<file path="config.mk">
export PLATFORM = asap7
export DESIGN_NAME = hazard_scoreboard
export DESIGN_NICKNAME = d
export VERILOG_FILES = /design/src/rtl/hazard_scoreboard_pkg.sv /design/src/rtl/hazard_src_check.sv /design/src/rtl/hazard_scoreboard.sv
export SDC_FILE = /design/constraint.sdc
export NUM_CORES = 1
export LEC_CHECK = 0
export BUFFER_PORTS_ARGS = -buffer_cell BUFx2_ASAP7_75t_R
export CAP_MARGIN = 20
export CORE_UTILIZATION = 28
export CORNER = BC
export DETAILED_ROUTE_END_ITERATION = 8
export GPL_ROUTABILITY_DRIVEN = 0
export GPL_TIMING_DRIVEN = 0
export PLACE_DENSITY = 0.48
export SLEW_MARGIN = 20
export SYNTH_ARGS = -nofsm -noshare
export SYNTH_HDL_FRONTEND = slang
export SYNTH_SLANG_ARGS = --single-unit
</file>
<file path="constraint.sdc">
# times in ps, capacitances in fF
create_clock -name clk -period 342 [get_ports clk]
set_input_delay 34.2 -clock clk [delete_from_list [all_inputs] [get_ports clk]]
set_output_delay 34.2 -clock clk [all_outputs]
set_load 0.5 [all_outputs]
</file>
<file path="src/rtl/hazard_scoreboard_pkg.sv">
`default_nettype none
// ============================================================================
// Module      : hazard_scoreboard_pkg
// Description : Shared types and constants for the hazard/forwarding
//               scoreboard: in-flight entry record, register index width,
//               default pipeline geometry and forwarding-select encoding.
// Revision    : 1.0 - initial release
// ============================================================================
package hazard_scoreboard_pkg;

    // Architectural register index width (16 registers)
    localparam int RW                = 4;

    // Default geometry: EXE, MEM, WB tracked; MEM output first carries loads
    localparam int DEFAULT_DEPTH     = 3;
    localparam int DEFAULT_MEM_STAGE = 1;

    // Forwarding select 0 means "take the operand from the register file";
    // select k means "take the result at the output of entry k".
    localparam int FWD_RF            = 0;

    // One in-flight instruction as seen by the scoreboard
    typedef struct packed {
        logic          valid;
        logic          wb_en;
        logic          mem_read;
        logic [RW-1:0] dest;
    } entry_t;

endpackage
`default_nettype wire

</file>
<file path="src/rtl/hazard_src_check.sv">
`default_nettype none
// ============================================================================
// Module      : hazard_src_check
// Description : Combinational check of one ID source register against the
//               scoreboard entries that can still forward (EXE..DEPTH-2).
//               Returns the youngest matching entry and whether that match
//               is a load whose data is not yet available.
// Revision    : 1.0 - initial release
// ============================================================================
module hazard_src_check
    import hazard_scoreboard_pkg::*;
#(
    parameter int DEPTH     = DEFAULT_DEPTH,
    parameter int MEM_STAGE = DEFAULT_MEM_STAGE,
    parameter int FW        = $clog2(DEPTH)
) (
    input  entry_t        i_entries [DEPTH-1],
    input  logic [RW-1:0] i_src,
    input  logic          i_used,
    output logic          o_hit,
    output logic [FW-1:0] o_k,
    output logic          o_load_hazard
);

    // Scan oldest to youngest so the youngest (lowest index) match wins
    always_comb begin
        o_hit         = 1'b0;
        o_k           = '0;
        o_load_hazard = 1'b0;
        for (int i = DEPTH - 2; i >= 0; i--) begin
            if (i_used && i_entries[i].valid && i_entries[i].wb_en &&
                (i_entries[i].dest == i_src)) begin
                o_hit         = 1'b1;
                o_k           = FW'(i);
                o_load_hazard = i_entries[i].mem_read && (i < MEM_STAGE);
            end
        end
    end

endmodule
`default_nettype wire

</file>
<file path="src/rtl/hazard_scoreboard.sv">
`default_nettype none
// ============================================================================
// Module      : hazard_scoreboard
// Description : Hazard and forwarding controller beside the ID stage. Keeps
//               a shift register of in-flight destinations, raises a
//               combinational IF/ID hold on unresolvable dependences and
//               registers EXE operand forwarding selects at issue.
// Revision    : 1.0 - initial release
// ============================================================================
module hazard_scoreboard
    import hazard_scoreboard_pkg::*;
#(
    parameter int RW        = hazard_scoreboard_pkg::RW,
    parameter int DEPTH     = DEFAULT_DEPTH,
    parameter int MEM_STAGE = DEFAULT_MEM_STAGE,
    parameter bit FWD_EN    = 1'b1,
    parameter int FW        = $clog2(DEPTH)
) (
    input  logic          clk,
    input  logic          rst,
    input  logic          freeze,
    input  logic          flush,
    input  logic          id_valid,
    input  logic [RW-1:0] id_rn,
    input  logic [RW-1:0] id_rm,
    input  logic          id_src1,
    input  logic          id_two_src,
    input  logic          id_wb_en,
    input  logic          id_mem_read,
    input  logic [RW-1:0] id_dest,
    output logic          hazard,
    output logic [FW-1:0] fwd_a,
    output logic [FW-1:0] fwd_b,
    output logic [15:0]   stall_cnt
);

    localparam logic [FW-1:0] C_FWD_RF = FW'(FWD_RF);

    entry_t        r_entries [DEPTH];
    logic [FW-1:0] r_fwd_a;
    logic [FW-1:0] r_fwd_b;
    logic [15:0]   r_stall_cnt;

    logic          w_hit_rn, w_hit_rm;
    logic [FW-1:0] w_k_rn, w_k_rm;
    logic          w_load_rn, w_load_rm;
    logic          w_src_hz_rn, w_src_hz_rm;
    logic          w_issue;

    // The WB entry is never consulted: the write-first register file already
    // makes its result visible to ID in the same cycle.
    hazard_src_check #(
        .DEPTH     (DEPTH),
        .MEM_STAGE (MEM_STAGE),
        .FW        (FW)
    ) u_chk_rn (
        .i_entries     (r_entries[0:DEPTH-2]),
        .i_src         (id_rn),
        .i_used        (id_src1),
        .o_hit         (w_hit_rn),
        .o_k           (w_k_rn),
        .o_load_hazard (w_load_rn)
    );

    hazard_src_check #(
        .DEPTH     (DEPTH),
        .MEM_STAGE (MEM_STAGE),
        .FW        (FW)
    ) u_chk_rm (
        .i_entries     (r_entries[0:DEPTH-2]),
        .i_src         (id_rm),
        .i_used        (id_two_src),
        .o_hit         (w_hit_rm),
        .o_k           (w_k_rm),
        .o_load_hazard (w_load_rm)
    );

    // Stall request: with forwarding only an early load blocks, otherwise any match
    always_comb begin
        w_src_hz_rn = FWD_EN ? w_load_rn : w_hit_rn;
        w_src_hz_rm = FWD_EN ? w_load_rm : w_hit_rm;
        hazard      = id_valid && !flush && (w_src_hz_rn || w_src_hz_rm);
        w_issue     = id_valid && !hazard && !flush && !freeze;
    end

    // Entry shift register, forwarding selects and stall counter
    always_ff @(posedge clk) begin
        if (rst) begin
            for (int i = 0; i < DEPTH; i++) begin
                r_entries[i] <= '0;
            end
            r_fwd_a     <= C_FWD_RF;
            r_fwd_b     <= C_FWD_RF;
            r_stall_cnt <= '0;
        end else if (!freeze) begin
            for (int i = DEPTH - 1; i > 0; i--) begin
                r_entries[i] <= r_entries[i-1];
            end
            if (w_issue) begin
                r_entries[0] <= '{valid: 1'b1, wb_en: id_wb_en,
                                  mem_read: id_mem_read, dest: id_dest};
                r_fwd_a      <= (FWD_EN && w_hit_rn) ? FW'(w_k_rn + FW'(1)) : C_FWD_RF;
                r_fwd_b      <= (FWD_EN && w_hit_rm) ? FW'(w_k_rm + FW'(1)) : C_FWD_RF;
            end else begin
                r_entries[0] <= '0;
                r_fwd_a      <= C_FWD_RF;
                r_fwd_b      <= C_FWD_RF;
            end
            if (hazard && (r_stall_cnt != 16'hFFFF)) begin
                r_stall_cnt <= r_stall_cnt + 16'd1;
            end
        end
    end

    assign fwd_a     = r_fwd_a;
    assign fwd_b     = r_fwd_b;
    assign stall_cnt = r_stall_cnt;

endmodule
`default_nettype wire
</file>
==> metrics.txt, run 1 <==
iteration count of the initial detailed-routing pass 2; maximum clock rate 3530 MHz; clock share of power 36.8%; min Tclk post-route 283 ps; Die Y 11.5 µm; DRC viols 0; Final Instance Area around 30 µm²; CTS H-tree lvls 2; core box area 86.3 µm²; Max VDD drop 1.81 mV; Max-cap violations 0; WP data arrival 249 ps; P_leak 0.0194 µW; die area 132 µm²; # resized after CTS 0; crit path max-delay cell type DFFHQNx1; worst reg2reg path endpoint stall_cnt[15]; share of cells above drive strength 1 between 40% and 50%; sequential area share after synthesis about two fifths; P_sw 67.0 µW; first-pass GRT wire length 840 µm; vias 1790; vias in the first global route between 1500 and 2000; DP Worst Slack approximately 100 ps; most common cell in the netlist DFFHQNx1; total CTS buffers 5; Fin. Hold Viols 0; Crit Path Max Fanout 10; GRT Total Usage under 10%; HP Start id_dest[1]; top post-synthesis cells by area DFFHQNx1 (38%), XOR2x2 (7.7%), OA211x2 (6.5%), INVx1 (5.2%), OAI21x1 (3.7%); Net Sw Frac between 20% and 30%; Hold Worst Slack 6.33 ps; Synth Register Bits 33; Crit Path Category reg2out; RSZ-0062 raised after global routing false; num ports 42; CP cell instances XNOR2x2 -> OR5x1 -> OR3x1 -> AO21x1 -> BUFx3 -> NOR3x1 -> BUFx2; Port Buffers 40; Synth Warn # 1; Initial DRC Count 53; Hold Crit Depth 2; Post-Syn Area per Cell around 0.14 µm²; Worst-Skew Late Latency 38 ps; GR Overflow Total 0; routed length on M2 231 µm; CTS tree built; R2R cell count 7; Commonest cells post-synth DFFHQNx1 (33), INVx1 (30), OA211x2 (14); reg2reg setup slack 107 ps; clock skew 3.03 ps; fin. max-slew vios 0; TNS Setup 0 ps; Comb pwr share between 10% and 20%; Worst R2R Start r_entries[15]; CP endpoint kind primary output; Netlist Area Pre-Place 25.1 µm²; Die W 11.5 µm; Startpoint Class flop; Pint 218 µW; Hold Path End r_entries[15]; TritonCTS Sinks 33; aggregate routed wire length 526 µm; Placed Area approximately 30 µm²; Main synth FF type DFFHQNx1; synth unique cells 32; post-route ant nets 0; Yosys top cell area share a little under two fifths; Clock Pin Slew Worst Setup and Hold Paths 23 ps; Tcrit/Tclk final 82.8%; M4 Wirelength roughly 28 µm; n_diodes 0; NumNets Final 253; Worst-Margin Slew 84.1 ps; Gate Count Post-Synth 185; P&R area growth vs syn 22.8%; DP Wirelength 405 µm; largest net degree at the start of global routing 11; hold crit path type in2reg; Synth area leader DFFHQNx1; post-synth net total between 200 and 250; Slew HR 73.7%; Layout fillers between 400 and 500; Critical Path Max Stage Delay 48 ps; final setup margin between 50 and 60 ps; DR vias/cell between 5 and 6; sequential power share 52.4%; Clock Path Buffers 2; final setup vio count 0; row count 34; root buffer cell BUFx2; PwrDens 9240 nW/µm²; status completed; Routed M3 length 235 µm; Critical Path RT 308 ps; routed len/inst between 1.5 and 2 µm; Initial Utilization 29.1%; Post CTS Setup Buffer Count 0; share of synthesized flip-flops with an asynchronous set or reset 0%; hold buffers post-CTS 0
-- worst max-delay path: cells and delay by family (launching register included) --
family | cells | cell delay, ps
simple gates | 3 | 76
compound gates | 1 | 21
xor+xnor | 1 | 28
buf+inv | 2 | 35
flops | 1 | 48
-- logic make-up (layout without fill, tap and decap cells) --
logic type	after synthesis	in the layout	synth area share [%]
compound gates	50	50	24.1
flops	33	33	38.3
simple gates	49	49	19.7
buf+inv	37	85	7.60
xor+xnor	16	16	10.2
-- through the flow --
stage | std cells | total power, µW | util, %
6_report | 301 | 285 | 35.8
5_1_grt | 301 | 293 | 35.8
4_1_cts | 301 | 287 | 35.8
3_5_place_dp | 293 | 186 | 34.8
3_3_place_gp | 293 | 186 | 34.8
2_1_floorplan | 185 | 177 | -
-- state kept, by name, summed over array words and instances (netlist names) --
signal     count
fwd_a          2
fwd_b          2
r_entries     13
stall_cnt     16
-- worst max path at each step --
stage / to / startpoint / cells past startpoint / slack, ps
3_5_place_dp: hazard / id_rm[1] / 8 / 100
3_3_place_gp: hazard / id_rm[1] / 8 / 100
6_report: hazard / r_entries[15] / 7 / 59
5_1_grt: hazard / r_entries[15] / 7 / 48
2_1_floorplan: stall_cnt[2] / stall_cnt[2] / 7 / 118
4_1_cts: hazard / r_entries[15] / 7 / 56
-- power groups by stage --
| stage | clock, µW | sequential (µW) | combinational [µW] |
|---|---|---|---|
| 6_report | 105 | 149 | 30.8 |
| 5_1_grt | 112 | 150 | 32.1 |
| 4_1_cts | 106 | 149 | 30.9 |
| 3_5_place_dp | 0 | 155 | 30.8 |
| 3_3_place_gp | 0 | 155 | 30.9 |
| 2_1_floorplan | 0 | 155 | 21.8 |
-- layout by cell type (no fill, tap or decap), drive strengths merged --
cell | synthesis | layout
OAI22 | 2 | 2
AO32 | 6 | 6
AO211 | 1 | 1
BUF | 7 | 55
OAI21 | 8 | 8
AND5 | 1 | 1
NAND2 | 9 | 9
OR5 | 1 | 1
XNOR2 | 4 | 4
INV | 30 | 30
AOI21 | 2 | 2
NOR3 | 2 | 2
OR3 | 9 | 9
OA21 | 5 | 5
AO22 | 3 | 3
OR2 | 3 | 3
AND4 | 2 | 2
AOI211 | 4 | 4
AO21 | 5 | 5
AND2 | 4 | 4
DFFHQN | 33 | 33
NOR2 | 6 | 6
OR4 | 7 | 7
XOR2 | 12 | 12
OA211 | 14 | 14
AND3 | 5 | 5
-- metal layers --
layer	share of wire, %	track usage (%)
M6	0	0
M5	5.7	2.58
M7	0	0
M3	45	9.18
M2	44	11.4
M4	5.3	1.47
-- area by class of cell --
| type | count | area (µm²) | share of cell area (%) |
|---|---|---|---|
| Multi-Input combinational cell | 115 | 13.6 | 44.0 |
| Clock buffer | 8 | 0.831 | 2.69 |
| Tap cell | 68 | 1.98 | 6.43 |
| Sequential cell | 33 | 9.62 | 31.2 |
| Buffer | 7 | 0.598 | 1.94 |
| Timing Repair Buffer | 40 | 2.92 | 9.45 |
| Inverter | 30 | 1.31 | 4.25 |
(Power assumes the default switching activity.)
==> run 2, diff against run 1 <==
==> constraint.sdc (replaced) <==
# times in ps, capacitances in fF
create_clock -name clk -period 295 [get_ports clk]
set_input_delay 29.5 -clock clk [delete_from_list [all_inputs] [get_ports clk]]
set_output_delay 29.5 -clock clk [all_outputs]
set_load 0.5 [all_outputs]
==> run 2 against run 1 <==
Final cell count up 1.3%. Highest routed layer unchanged. Via count rose by 1.2%. Utilization increased by 0.34 points. Final area grew 0.95%. Flip-flop and latch count is the same. Combinational power rose by 19%. Critical endpoint unchanged. Global-route usage unchanged. Setup slack lost 42 ps.
==> metrics.txt, run 2 (same netlist as run 1, synthesis figures left out) <==
Max-cap violations 0; Die Y 11.5 µm; Final Util approximately 36%; Worst-Skew Late Latency 38 ps; P_leak 0.0196 µW; Critical Path RT ~270 ps; WP data arrival 249 ps; share of cells above drive strength 1 46.8%; sequential power share a little over half; TNS Setup 0 ps; routed len/inst 1.73 µm; CTS tree built; most common cell after layout, fill and taps aside BUFx2; # resized after CTS 0; Startpoint Class flop; min Tclk post-route 278 ps; Max VDD drop around 2.1 mV; NumNets Final 257; clock share of power 36.7%; vias 1812; P_sw 77.8 µW; total design power 332 µW; CP endpoint kind primary output; first-pass GRT wire length 840 µm; Net Sw Frac 23.5%; Fin. Hold Viols 0; Worst-Margin Slew 84.6 ps; routed length on M2 230 µm; Routed M3 length 236 µm; vias in the first global route 1783; CTS H-tree lvls 2; dpl cells about 290; root buffer cell BUFx2; num ports 42; RSZ-0062 raised after global routing false; Initial DRC Count 59; Crit Path Category reg2out; Comb pwr share 11.1%; total CTS buffers 5; Clock Pin Slew Worst Setup and Hold Paths 24 ps; fin. max-slew vios 0; Die W 11.5 µm; die area 132 µm²; n_diodes 0; M4 Wirelength 28 µm; final setup margin 16.6 ps; post-route ant nets 0; GR Overflow Total 0; Tcrit/Tclk final 94.4%; Slew HR 73.6%; Pint about 250 µW; highest metal used M5; GRT Total Usage 5.01%; DP Worst Slack 55.6 ps; final setup vio count 0; aggregate routed wire length between 500 and 600 µm; DP Wirelength 405 µm; core box area 86.3 µm²; Initial Utilization between 20% and 30%; number of flip-flops in the largest register 16; DR vias/cell between 5 and 6; maximum clock rate 3590 MHz; commonest cells after routing, fill and taps aside BUFx2 (54), DFFHQNx1 (33), INVx1 (30); non-filler cells, final 305; iteration count of the initial detailed-routing pass 3; hold crit path type in2reg; largest net degree at the start of global routing 11; DRC viols 0; status completed; P&R area growth vs syn 24.0%; row count 34; Clock Path Buffers 2; Crit Path Max Fanout 10; clock skew 2.92 ps; PwrDens 10600 nW/µm²; Port Buffers 40; TritonCTS Sinks 33
==> run 2: layer usage <==
metal | vias up | track usage [%]
M1 | 745 | -
M4 | 33 | 1.47
M6 | 0 | 0
M2 | 957 | 11.4
M3 | 77 | 9.18
M5 | 0 | 2.58
M7 | - | 0
==> run 2: cell type report <==
type                    instances  area, µm²
well taps                      68       1.98
clock buffers                   8      0.831
flip-flops and latches         33       9.62
fillers                       468       55.1
plain buffers                   7      0.598
multi-input cells             115       13.6
inverters                      30       1.31
repair buffers                 44       3.21
==> run 2: final timing paths <==
check | startpoint | endpoint | cells past startpoint | slack (ps)
setup / recovery | r_entries[15] | hazard | 7 | 17
hold / removal | id_mem_read | r_entries[18] | 2 | 2
setup reg to reg | r_entries[15] | stall_cnt[15] | 7 | 60
hold reg to reg | fwd_b[0] | fwd_b[0] | 1 | 36
==> run 2: through the flow <==
stage               area (µm²)  hold WS, ps
floorplan                 25.1         32.1
global placement          30.0         35.6
detailed placement        30.0         35.8
CTS                       30.9        0.226
global route              31.1      0.00775
finish                    31.1         1.91
==> run 2: worst max-delay path, stage by stage (launching register included) <==
cell	delay [ps]
DFFHQNx1	48
XNOR2x2	28
OR5x1	33
OR3x1	32
AO21x1	21
BUFx3	20
NOR3x1	12
BUFx2	15
==> run 2: timing repair <==
action	in CTS	in global routing
endpoints found under the hold margin	0	4
endpoints found under the setup margin	0	0
hold buffers	0	4
setup buffers	0	0
==> run 2: power by group through the flow <==
stage	clock [µW]	sequential (µW)	combinational [µW]
after floorplan	0	180	25.3
after global placement	0	180	35.8
after detailed placement	0	180	35.7
after CTS	123	173	35.9
after global routing	129	173	38.4
final	122	173	36.8
